<file path="src/rtl/pattern_detector_pkg.sv">
// Shared constants and helpers for the programmable serial pattern detector.
package pattern_detector_pkg;

    localparam int          DEF_PAT_LEN_MAX = 8;
    localparam int          DEF_LEN_W       = $clog2(DEF_PAT_LEN_MAX + 1);
    localparam int          DEF_CNT_W       = 16;
    localparam logic [31:0] DEF_PAT         = 32'h0000_000D;
    localparam int          DEF_LEN         = 6;
    localparam logic        DEF_OVL         = 1'b0;

    // Ones in bit positions [len-1:0]; len of 0 yields an empty mask.
    function automatic logic [31:0] len_mask(input int unsigned len);
        logic [31:0] m;
        m = '0;
        for (int unsigned i = 0; i < 32; i++) begin
            if (i < len) m[i] = 1'b1;
        end
        return m;
    endfunction

endpackage

</file>
<file path="src/rtl/sat_counter.sv">
// Saturating up-counter; a clear coincident with an increment yields 1.
module sat_counter #(
    parameter int W = 16
) (
    input  logic         clk_i,
    input  logic         rst_i,
    input  logic         inc_i,
    input  logic         clr_i,
    output logic [W-1:0] count_o
);

    logic [W-1:0] count_q, count_d;

    always_comb begin
        count_d = count_q;
        if (clr_i) begin
            count_d = inc_i ? W'(1) : '0;
        end else if (inc_i && (count_q != {W{1'b1}})) begin
            count_d = count_q + W'(1);
        end
    end

    always_ff @(posedge clk_i) begin
        if (rst_i) count_q <= '0;
        else       count_q <= count_d;
    end

    assign count_o = count_q;

endmodule

</file>
<file path="src/rtl/pattern_detector_prog.sv">
// Programmable serial pattern detector with overlap mode and saturating match counter.
// Optional PATTERN_DETECTOR_MATCH_IDX_EN adds match_idx_o (index of the completing bit).
module pattern_detector_prog
    import pattern_detector_pkg::*;
#(
    parameter int                    PAT_LEN_MAX = DEF_PAT_LEN_MAX,
    parameter int                    CNT_W       = DEF_CNT_W,
    parameter logic [PAT_LEN_MAX-1:0] DEFAULT_PAT = PAT_LEN_MAX'(DEF_PAT),
    parameter int                    DEFAULT_LEN = DEF_LEN,
    parameter logic                  DEFAULT_OVL = DEF_OVL
) (
    input  logic                               clk_i,
    input  logic                               rst_i,
    input  logic                               valid_i,
    input  logic                               data_i,
    input  logic                               cfg_load_i,
    input  logic [PAT_LEN_MAX-1:0]             cfg_pat_i,
    input  logic [$clog2(PAT_LEN_MAX+1)-1:0]   cfg_len_i,
    input  logic                               cfg_ovl_i,
    input  logic                               cnt_clr_i,
`ifdef PATTERN_DETECTOR_MATCH_IDX_EN
    output logic [31:0]                        match_idx_o,
`endif
    output logic                               pattern_detect_o,
    output logic [CNT_W-1:0]                   match_count_o
);

    localparam int LEN_W = $clog2(PAT_LEN_MAX + 1);
    localparam logic [LEN_W-1:0] LEN_MAX = LEN_W'(PAT_LEN_MAX);
    localparam logic [LEN_W-1:0] LEN_RST =
        (DEFAULT_LEN > PAT_LEN_MAX) ? LEN_MAX : LEN_W'(DEFAULT_LEN);

    logic [PAT_LEN_MAX-1:0] hist_q, hist_d;
    logic [LEN_W-1:0]       fill_q, fill_d;
    logic [PAT_LEN_MAX-1:0] pat_q, pat_d;
    logic [LEN_W-1:0]       len_q, len_d;
    logic                   ovl_q, ovl_d;
    logic                   det_q, det_d;

    logic                   accept;
    logic [PAT_LEN_MAX:0]   hist_ext;
    logic [LEN_W-1:0]       fill_inc;
    logic [31:0]            mask_full;
    logic [32:0]            diff;
    logic                   match;

    assign accept    = valid_i & ~cfg_load_i;
    assign hist_ext  = {hist_q, data_i};
    assign fill_inc  = (fill_q == LEN_MAX) ? fill_q : fill_q + LEN_W'(1);
    assign mask_full = len_mask(32'(len_q));
    // The bit shifted out of hist sits above any legal length, so the mask drops it.
    assign diff      = 33'(hist_ext ^ {1'b0, pat_q}) & {1'b0, mask_full};
    assign match     = accept && (len_q != '0) && (fill_inc >= len_q) && (diff == '0);

    always_comb begin
        hist_d = hist_q;
        fill_d = fill_q;
        pat_d  = pat_q;
        len_d  = len_q;
        ovl_d  = ovl_q;
        det_d  = match;
        if (cfg_load_i) begin
            pat_d  = cfg_pat_i;
            len_d  = (cfg_len_i > LEN_MAX) ? LEN_MAX : cfg_len_i;
            ovl_d  = cfg_ovl_i;
            hist_d = '0;
            fill_d = '0;
        end else if (accept) begin
            hist_d = hist_ext[PAT_LEN_MAX-1:0];
            fill_d = (match && !ovl_q) ? '0 : fill_inc;
        end
    end

    always_ff @(posedge clk_i) begin
        if (rst_i) begin
            hist_q <= '0;
            fill_q <= '0;
            pat_q  <= DEFAULT_PAT;
            len_q  <= LEN_RST;
            ovl_q  <= DEFAULT_OVL;
            det_q  <= 1'b0;
        end else begin
            hist_q <= hist_d;
            fill_q <= fill_d;
            pat_q  <= pat_d;
            len_q  <= len_d;
            ovl_q  <= ovl_d;
            det_q  <= det_d;
        end
    end

    assign pattern_detect_o = det_q;

    sat_counter #(
        .W(CNT_W)
    ) u_match_cnt (
        .clk_i   (clk_i),
        .rst_i   (rst_i),
        .inc_i   (match),
        .clr_i   (cnt_clr_i),
        .count_o (match_count_o)
    );

`ifdef PATTERN_DETECTOR_MATCH_IDX_EN
    logic [31:0] idx_q, idx_d;
    logic [31:0] midx_q, midx_d;

    always_comb begin
        idx_d  = accept ? idx_q + 32'd1 : idx_q;
        midx_d = match ? idx_q : midx_q;
    end

    always_ff @(posedge clk_i) begin
        if (rst_i) begin
            idx_q  <= '0;
            midx_q <= '0;
        end else begin
            idx_q  <= idx_d;
            midx_q <= midx_d;
        end
    end

    assign match_idx_o = midx_q;
`endif

endmodule

</file>
<file path="config.mk">
export PLATFORM = ihp-sg13g2
export DESIGN_NAME = pattern_detector_prog
export DESIGN_NICKNAME = d
export VERILOG_FILES = /design/src/rtl/pattern_detector_pkg.sv /design/src/rtl/sat_counter.sv /design/src/rtl/pattern_detector_prog.sv
export SDC_FILE = /design/constraint.sdc
export NUM_CORES = 1
export LEC_CHECK = 0
export BUFFER_PORTS_ARGS = -buffer_cell sg13g2_buf_2
export CORE_MARGIN = 20
export CORE_UTILIZATION = 52
export DETAILED_ROUTE_END_ITERATION = 12
export GPL_ROUTABILITY_DRIVEN = 0
export PLACE_DENSITY = 0.84
export RECOVER_POWER = 25
export SLEW_MARGIN = 20
export SYNTH_ARGS = -nofsm -noshare
export SYNTH_HDL_FRONTEND = slang
export SYNTH_SLANG_ARGS = --single-unit
export TNS_END_PERCENT = 5
</file>
<file path="constraint.sdc">
create_clock -name clk_i -period 1.5 [get_ports clk_i]
set_clock_uncertainty 0.05 [all_clocks]
set_input_delay 0.3 -clock clk_i [delete_from_list [all_inputs] [get_ports clk_i]]
set_output_delay 0.3 -clock clk_i [all_outputs]
set_load 0.03 [all_outputs]
</file>
---- After elaboration in Yosys (flattened, before gate mapping) ----
Cells that the tools add are included.
cells by class
  add/subtract/negate cells ............... 2
  order comparisons ....................... 17
  equality and inequality tests ........... 2
  muxes and demuxes ....................... 21
  bitwise operators ....................... 4
  reductions and logical operators ........ 10
operators with widths
  cell                     number
  $logic_not A33 Y1        1
  $mux W16                 2
  $lt A4 B4 Y1 const A     7
  $add A16 B1 Y16 const B  1
  $lt A3 B4 Y1 const A     4
  $mux W1                  16
  $ne A16 B16 Y1 const B   1
  $and A9 B15 Y15          1
  $mux W4                  3
  $xor A9 B8 Y9            1
  $lt A1 B4 Y1 const A     2
  $lt A2 B4 Y1 const A     2
  $logic_and A1 B1 Y1      5
  $add A4 B1 Y4 const B    1
  $eq A4 B4 Y1 const B     1
  $ge A4 B4 Y1             1
  $gt A4 B4 Y1 const B     1
  $reduce_bool A4 Y1       1
  $reduce_bool A2 Y1       1
  $reduce_or A2 Y1         1
  $and A1 B1 Y1            1
  $logic_not A1 Y1         1
  $not A1 Y1               1
storage, ports and cells
  register bits ........................... 42
  bits of input ports ..................... 19
  output and inout port bits .............. 17

---- Longest topological paths before layout ----
Gate-level depths: netlist (run 1).
  depth after elaboration ................. 8
  depth in mapped cells ................... 9
  depth with buffers taken out ............ 7

---- Cells and area by module ----
Synthesis (run 1) repeated with hierarchy kept, for this count alone.
unflattened totals
  cells, all modules ...................... 258
  area, all modules ....................... 4,098.6 um^2
modules (own cells, without submodules)
  module                 instances  cells each  area an instance (um^2)  seq. area each (um^2)
  pattern_detector_prog  1          162         2,549.1                  1,273.7
  sat_counter            1          96          1,549.5                  783.8

---- Least setup slack after synthesis (run 1) ----
Ideal clock, no wire load.
  path kind ............................... register -> register
  start ................................... reg u_match_cnt.count_q[1] (netlist: u_match_cnt.count_o[1])
  end ..................................... reg u_match_cnt.count_q[0] (netlist: u_match_cnt.count_o[0])
  library setup time ...................... 0.120 ns
  arrival ................................. 1.510 ns
  path slack .............................. -0.180 ns
  cell stages (with the launch flop) ...... 10
  path buffers ............................ 2
  cell sequence ........................... dfrbpq_1 > and4_1 > and4_1 > buf_8 > and4_1 > nand4_1 > buf_4 > nor2b_1 > mux2_1 > nor2_2
between the ends
  cells in the longest elaborated chain, start to end .. 3
ends and longest elaborated chain
  item                                 RTL line           RTL
  start: declaration                   sat_counter.sv:12  logic [W-1:0] count_q, count_d;
  start signal: assignment             sat_counter.sv:25  else count_q <= count_d;
  $ne A16 B16 Y1                       sat_counter.sv:18  end else if (inc_i && (count_q != {W{1'b1}})) begin
  $logic_and A1 B1 Y1                  sat_counter.sv:18
  $reduce_bool A2 Y1 (no source line)  -
Every way passes these cells.
A chain may end at the register's enable or synchronous reset.

---- Final worst setup path (run 1) ----
  start ................................... reg u_match_cnt.count_q[3] (netlist: u_match_cnt.count_o[3])
  end ..................................... reg u_match_cnt.count_q[0] (netlist: u_match_cnt.count_o[0])
Same word-level chain as after synthesis.

==> metrics.txt, run 1 <==
Clock Latency Late Sink=230 ps; crit path launch type=flip-flop; clock sinks=42; worst min path class=in2reg; final setup violation count=0; max-fanout violation count=0; Worst Path Max Fanout=8; most frequent cells in the layout=tiehi (42), buf_2 (39), dfrbpq_1 (33); Static Leak=183.4 nW; Final nets=396; leading area contributor after synthesis=dfrbpq_1; Num CTS Buffers=9; Ports=36; Final Power=2.179 mW; final worst setup slack=36.29 ps; Worst Path Required=1560 ps; CTS Root Cell=buf_4; ANT cells=0; Synth Cell Area=0.004264 mm²; Fin. Hold Viols=0; Metal2 Use GR=18.16%; Crit path largest cell delay=190 ps; vias in the first global route=2075; max-cap check violation count=0; n_taps=0; Seq/Total Area, Yosys=48.26%; first-pass GRT wire length=12900 µm; ranking of synthesized cells by area=dfrbpq_1 (48%), mux2_1 (6.4%), nor2_1 (4.6%), nand2_1 (4.4%), a21oi_1 (4.3%); Total Wirelength=8051 µm; Worst-path clk slew=50 ps; GR peak layer=Metal2; initial core utilization=54.35%; Post-route DRC=0; Netlist cell types=30; PortBufs=35; row cnt=23; max frequency=683.2 MHz; Hold Path Depth=3; WS Path Type=reg2reg; Period minus WS final=1464 ps; Detail Placement HPWL=6093 µm; status=completed; Synthesis Warnings=1; Routed Antenna Nets=0; H-tree depth=3; via count=2101; Core Box Area=0.007845 mm²; worst path bufs/invs=2; Total GRT Usage=6.642%; Area growth syn-to-layout=24.81%; die width=130.6 µm; most frequent CP cell=and4_1; grt Metal4 use=0%; Die H=130.6 µm; share of layout cells above drive strength 1=18.59%; power per cell area=409.6 mW/mm²; Pre-Repair DR Iteration Count=4; Top FF cell, synth=dfrbpq_1; Synth Instances=266; Place WS=-17.35 ps; Bufs on Longest Clock Path=2; Setup crit end kind=flip-flop; final period utilization=97.58%; Metal3 GRT Util=9.546%; dpl cells=361; Levels on crit path=9; crit-path cells=and4_1 > and4_1 > and4_1 > nand4_1 > buf_4 > buf_1 > nor2b_1 > mux2_1 > nor2_2; worst-case vdd ir drop=3.520 mV; Reg2Reg Depth=9; synthesized area per cell=16.03 µm²; delay-heaviest family, CP=simple AND/OR/NAND/NOR gates; Max Slew Vio Count=0; setup repair after global routing missed its margin=yes; Avg WL per Cell=21.08 µm; CTS tree=built; global route overflow=0; Final Non-Filler Cells=382; pin count of the biggest net entering global routing=9; vias per cell=5.500; most common cell after layout, fill and taps aside=tiehi; antenna violations before repair=0; Die Area=0.01704 mm²; Yosys top cell area share=48.26%; fillers=392; flops & latches, synth=42; Critical-path top delay cell=dfrbpq_2; drt first-iter violations=100; CP Data Arrival Time=1520 ps; max_slew headroom=91.08%; Least-Margin Pin Slew=223.7 ps; post-cts hold buffer count=0
[where the power goes]
part	total [mW]	switching, mW	internal, mW
logic	0.138	0.0762	0.0618
clock network	0.504	0.263	0.240
registers	1.54	0.0119	1.53
total	2.18	0.352	1.83
[state kept, by name (all words and copies together), names as in the netlist]
register	flops
hist_q	8
pat_q	8
u_match_cnt.count_o	16
fill_q	4
len_q	4
pattern_detect_o	1
ovl_q	1
[per-stage QoR]
stage / cell area, µm² / hold WS, ps / setup TNS, ps / utilization (%)
4_1_cts: 5198 / 184.3 / -10.42 / 66.26
2_1_floorplan: 4569 / 228.5 / -1100 / -
5_1_grt: 5322 / 170.7 / -411.3 / 67.83
3_5_place_dp: 5026 / 248.9 / -65.90 / 64.06
6_report: 5322 / 198.4 / 0 / 67.83
3_3_place_gp: 5026 / 242.0 / 0 / 64.06
[cell type report]
type | count | area (µm²) | share of cell area, %
multi-input combinational | 204 | 2077 | 39.04
clock buffer | 10 | 137.9 | 2.591
timing repair buffer | 75 | 678.6 | 12.75
tie | 42 | 304.8 | 5.728
clock inverter | 6 | 32.66 | 0.6137
sequential | 42 | 2074 | 38.97
inverter | 3 | 16.33 | 0.3069
[cells by family after synthesis]
group / count (synthesis) / share of synthesized area (%)
compound gates: 42 / 9.615
buf+inv: 19 / 3.745
simple gates: 138 / 28.77
mux: 15 / 6.383
other cells: 1 / 0.1702
flops: 42 / 48.26
xor+xnor: 9 / 3.064
[synth_stat cells (5+ instances only)]
library cell,number
dfrbpq_1,42
nor2_1,27
nand2_1,26
a21oi_1,20
and2_1,17
mux2_1,15
nand2b_1,15
o21ai_1,14
buf_1,12
or2_1,11
nand4_1,9
nand3_1,8
nor3_1,6
xnor2_1,5
[timing repair]
item / CTS / global route
resized for setup: 1 / 16
setup buffers: 0 / 5
pin swaps: 1 / 12
setup endpoints to repair: 9 / 21
[worst register-to-register path: cells and delay by family (launching register included)]
family | cells | stage delay [ps]
flip-flops | 1 | 190
buffers and inverters | 2 | 200
AND/OR/NAND/NOR | 6 | 770
multiplexers | 1 | 130
[per-layer routing]
layer   vias to the layer above  wire (µm)
Metal1                     1134          -
Metal2                      909       4635
Metal3                       56       3127
Metal4                        2        278
Metal5                        -         10
[final timing paths]
kind                          startpoint  slack [ps]                     end
hold / removal              cfg_pat_i[7]         200                pat_q[7]
setup reg to reg  u_match_cnt.count_o[3]          40  u_match_cnt.count_o[0]
hold reg to reg                hist_q[7]         260               hist_q[7]
setup / recovery  u_match_cnt.count_o[3]          40  u_match_cnt.count_o[0]
(Power assumes the default switching activity.)
==> run 2, diff against run 1 <==
CORE_MARGIN = unset   (was 20)
==> metrics.txt, run 2 (synthesis gave the netlist of run 1 again) <==
Num CTS Buffers=9 (unchanged); most frequent cells in the layout=tiehi (42), buf_2 (36), dfrbpq_1 (34); vias in the first global route=2065 (-0.48%); WS Path Type=reg2reg; CP Data Arrival Time=1500 ps (-20 ps); Hold Path Depth=3 (unchanged); ANT cells=0 (unchanged); crit-path cells=buf_2 > or2_1 > a221oi_1 > nor4_2 > or3_1 > buf_8 > or2_1 > mux2_1; Worst-path clk slew=50 ps (about the same); Total Wirelength=7680 µm (-4.6%); Bufs on Longest Clock Path=2 (unchanged); Period minus WS final=1440 ps (-24.13 ps); wire length on Metal3=3005 µm (-3.9%); via count=2061 (-1.9%); row cnt=23 (unchanged); max_slew headroom=90.87% (-0.21 points); Routed Antenna Nets=0 (unchanged); share of layout cells above drive strength 1=16.45% (-2.1 points); clock sinks=42 (unchanged); drt first-iter violations=154 (+54%); Final nets=392 (-1.0%); Final Non-Filler Cells=377 (-1.3%); initial core utilization=54.35% (unchanged); global route overflow=0 (unchanged); H-tree depth=3 (unchanged); dpl cells=359 (-0.55%); pin count of the biggest net entering global routing=9 (unchanged); Critical-path top delay cell=dfrbpq_1; CTS tree=built; Setup crit end kind=flip-flop; Avg WL per Cell=20.37 µm (-3.3%); worst min path class=in2reg; n_taps=0 (unchanged); Post-Route Setup TNS=0 ps (unchanged); PortBufs=35 (unchanged); Static Leak=183.7 nW (+0.15%); max reg flops=16 (unchanged); Ports=36 (unchanged); Total GRT Usage=7.061% (+0.42 points); Reg2Reg Depth=8 (-1); DRT Metal2 WL=4444 µm (-4.1%); Least-Margin Pin Slew=228.9 ps (+5.198 ps); Clock Latency Late Sink=230 ps (about the same); CTS Root Cell=buf_4; max-fanout violation count=0 (unchanged); max frequency=694.6 MHz (+1.7%); Core Box Area=0.007845 mm² (unchanged); vias per cell=5.467 (-0.60%); power per cell area=408.8 mW/mm² (-0.18%); crit path launch type=flip-flop; max-cap check violation count=0 (unchanged); die width=125.6 µm (-3.8%); R2R setup slack=60 ps (+20 ps); antenna violations before repair=0 (unchanged); Post-route DRC=0 (unchanged); Detail Placement HPWL=6006 µm (-1.4%); Routed Metal4 length=230 µm (-17%); final period utilization=95.97% (-1.6 points); Fin. Hold Viols=0 (unchanged); Area growth syn-to-layout=23.49%; most common cell after layout, fill and taps aside=tiehi; Crit path largest cell delay=210 ps (+20 ps); most frequent CP cell=or2_1; Die H=125.6 µm (-3.8%); status=completed; Final Util=67.11% (-0.72 points); first-pass GRT wire length=12410 µm (-3.8%); worst-case vdd ir drop=2.636 mV (-25%); Worst Path Required=1560 ps (about the same); Worst Path Max Fanout=8 (unchanged); hold path startpoint=cfg_pat_i[4]; R2R Path End=u_match_cnt.count_o[3]; Die Area=0.01576 mm² (-7.5%); Max Slew Vio Count=0 (unchanged); Hold Path Sink=pat_q[4]; CP Launch Point=len_q[3]; post-cts hold buffer count=0 (unchanged); Fin Hold WS=197.0 ps (-1.393 ps); final setup violation count=0 (unchanged); Pre-Repair DR Iteration Count=5 (+1); setup repair after global routing missed its margin=yes; R2R Path Start=len_q[3]
run 2: changes by cell type in the layout (fill, tap and decap cells not counted), sizes merged:
cell  change
buf       -5
run 2: power breakdown:
part	switching, mW	total (mW)	internal (mW)
clock	0.252	0.485	0.232
sequential	0.0142	1.54	1.53
combinational	0.0735	0.127	0.0539
total	0.340	2.15	1.81
run 2: worst max-delay path, delay by kind of cell (launching register included):
| family | cells | cell delay (ps) |
|---|---|---|
| AND/OR/NAND/NOR | 4 | 510 |
| buffers and inverters | 2 | 210 |
| flip-flops | 1 | 210 |
| AO/OA/AOI/OAI | 1 | 200 |
| multiplexers | 1 | 140 |
run 2: how the worst max path moves through the flow:
| stage | to | cells past startpoint | slack (ps) |
|---|---|---|---|
| finish | u_match_cnt.count_o[3] | 8 | 60 |
| global route | u_match_cnt.count_o[3] | 8 | -20 |
| CTS | u_match_cnt.count_o[13] | 9 | 10 |
| detailed placement | u_match_cnt.count_o[13] | 10 | -20 |
| global placement | u_match_cnt.count_o[13] | 10 | -6 |
| floorplan | u_match_cnt.count_o[0] | 9 | -110 |
run 2: final cells by class:
cell class	instances	area (µm²)
fillers	412	2580
multi-input cells	204	2072
flip-flops and latches	42	2072
repair buffers	71	636.9
tie cells	42	304.8
clock buffers	9	130.6
clock inverters	6	32.66
inverters	3	16.33
run 2: per-stage QoR:
step           power (mW)  setup WS (ps)  instance area (µm²)
6_report            2.152          60.42                 5265
5_1_grt             2.237         -20.10                 5265
4_1_cts             2.164          14.07                 5206
3_5_place_dp        1.677         -20.02                 5026
3_3_place_gp        1.673         -6.033                 5026
2_1_floorplan       1.635         -107.4                 4569
run 2: repair_timing:
item                                    4_1_cts  5_1_grt
pin swaps                                     1        8
gates resized for setup                       4        7
setup buffers                                 1        2
endpoints found under the setup margin        8       18
cloned                                        0        0
run 2: per-layer routing:
metal | GRT usage, % | vias up | share of wire (%)
Metal1 | - | 1123 | -
Metal2 | 19.56 | 891 | 58
Metal3 | 9.914 | 47 | 39
Metal4 | 0 | 0 | 3.0
Metal5 | 0 | - | 0
==> run 3, diff against run 2 <==
CORE_ASPECT_RATIO = 1.5   (was unset)
PLACE_DENSITY = 0.78   (was 0.84)
==> metrics.txt, run 3 (synthesis gave the netlist of run 1 again) <==
Num CTS Buffers=9 (unchanged); Area growth syn-to-layout=23.87%; pin count of the biggest net entering global routing=9 (unchanged); final instance area=0.005282 mm² (+0.31%); post-cts hold buffer count=0 (unchanged); drt first-iter violations=119 (-23%); final setup violation count=0 (unchanged); Critical-path top delay cell=dfrbpq_2; Detail Placement HPWL=5879 µm (-2.1%); crit path launch type=flip-flop; post-placement cell area=0.005015 mm² (-0.22%); Clock Latency Late Sink=220 ps (about the same); Least-Margin Pin Slew=269.3 ps (+40.41 ps); H-tree depth=3 (unchanged); CP Data Arrival Time=1510 ps (about the same); Worst-path clk slew=50 ps (about the same); Max Slew Vio Count=0 (unchanged); Crit path largest cell delay=220 ps (about the same); Core Box Area=0.007773 mm² (-0.93%); Bufs on Longest Clock Path=2 (unchanged); fillers=387 (-6.1%); max reg flops=16 (unchanged); Fin. Hold Viols=0 (unchanged); Die H=145.9 µm (+16%); Post-route DRC=0 (unchanged); Setup crit end kind=flip-flop; CTS Root Cell=buf_4; CTS tree=built; Final nets=394 (+0.51%); vias per cell=5.459 (-0.14%); Total Wirelength=7557 µm (-1.6%); Period minus WS final=1451 ps (+11.82 ps); share of layout cells above drive strength 1=17.94% (+1.5 points); max-fanout violation count=0 (unchanged); initial core utilization=54.86% (+0.51 points); via count=2069 (+0.39%); Total GRT Usage=6.953% (-0.11 points); setup repair after global routing missed its margin=yes; die width=108.9 µm (-13%); Die Area=0.01589 mm² (+0.83%); row cnt=28 (+22%); Fin Hold WS=197.2 ps (+0.2200 ps); first-pass GRT wire length=12460 µm (+0.41%); delay-heaviest family, CP=simple AND/OR/NAND/NOR gates; crit-path cells=buf_1 > and3_1 > xnor2_1 > o21ai_1 > nand3_1 > nor3_2 > buf_8 > nand4_1 > mux2_1; Avg WL per Cell=19.94 µm (-2.1%); Reg2Reg Depth=9 (+1); most common cell after layout, fill and taps aside=tiehi; ANT cells=0 (unchanged); Routed Antenna Nets=0 (unchanged); most frequent cells in the layout=tiehi (42), buf_2 (39), dfrbpq_1 (33); WS Path Type=reg2reg; Static Leak=180.9 nW (-1.5%); Ports=36 (unchanged); Worst Path Required=1560 ps (about the same); power per cell area=409.5 mW/mm² (+0.18%); PortBufs=35 (unchanged); Worst Path Max Fanout=8 (unchanged); Final Power=2.163 mW (+0.49%); vias in the first global route=2044 (-1.0%); max frequency=689.0 MHz (-0.81%); worst-case vdd ir drop=6.964 mV (+160%); max_slew headroom=89.26% (-1.6 points); Pre-Repair DR Iteration Count=4 (-1); worst path bufs/invs=2 (unchanged); final period utilization=96.76% (+0.79 points); worst min path class=in2reg; clock sinks=42 (unchanged); status=completed; Levels on crit path=9 (+1); n_taps=0 (unchanged); antenna violations before repair=0 (unchanged); global route overflow=0 (unchanged); Hold Path Depth=3 (unchanged); max-cap check violation count=0 (unchanged)
[run 3: worst paths after layout]
path / slack, ps / to / start
worst max-delay path: 50 / u_match_cnt.count_o[9] / fill_q[1]
worst min-delay path: 200 / ovl_q / cfg_ovl_i
worst max register to register: 50 / u_match_cnt.count_o[9] / fill_q[1]
worst min register to register: 260 / hist_q[7] / hist_q[7]
[run 3: layout make-up]
type,instances,area (µm²),area share (%)
tie cells,42,304.8,5.771
repair buffers,73,633.2,11.99
clock inverters,6,32.66,0.6183
inverters,3,16.33,0.3092
flip-flops and latches,42,2074,39.26
clock buffers,9,130.6,2.473
multi-input cells,204,2090,39.57
[run 3: stage by stage]
stage | std cells | util, % | setup slack (ps) | TNS [ps]
after floorplan | 307 | - | -107.4 | -1100
after global placement | 361 | 64.52 | 24.48 | 0
after detailed placement | 361 | 64.52 | -5.741 | -9.133
after CTS | 376 | 66.62 | 14.89 | 0
after global routing | 379 | 67.95 | -28.51 | -244.3
final | 379 | 67.95 | 48.59 | 0
[run 3: timing repair]
| item | 4_1_cts | 5_1_grt |
|---|---|---|
| endpoints found under the setup margin | 0 | 19 |
| resized for setup | 0 | 19 |
| setup buffers | 0 | 3 |
[run 3: power by group]
group	internal (mW)	total (mW)	switching (mW)
combinational	0.0529	0.124	0.0714
sequential	1.53	1.54	0.0135
clock	0.233	0.500	0.267
total	1.81	2.16	0.352
[run 3: worst register-to-register path: cells and delay by family, from the launching register on]
family	cells	stage delay (ps)
AO/OA/AOI/OAI	1	90
XOR/XNOR	1	70
buffers and inverters	2	190
flip-flops	1	220
multiplexers	1	170
AND/OR/NAND/NOR	4	530
[run 3: routing by layer]
layer / global-route usage (%) / vias to the layer above / wire, µm / share of wire (%)
Metal1: - / 1126 / - / -
Metal2: 20.53 / 904 / 4402 / 58
Metal3: 8.818 / 37 / 2888 / 38
Metal4: 0.1207 / 2 / 259 / 3.4
Metal5: 0 / - / 6 / 0.079
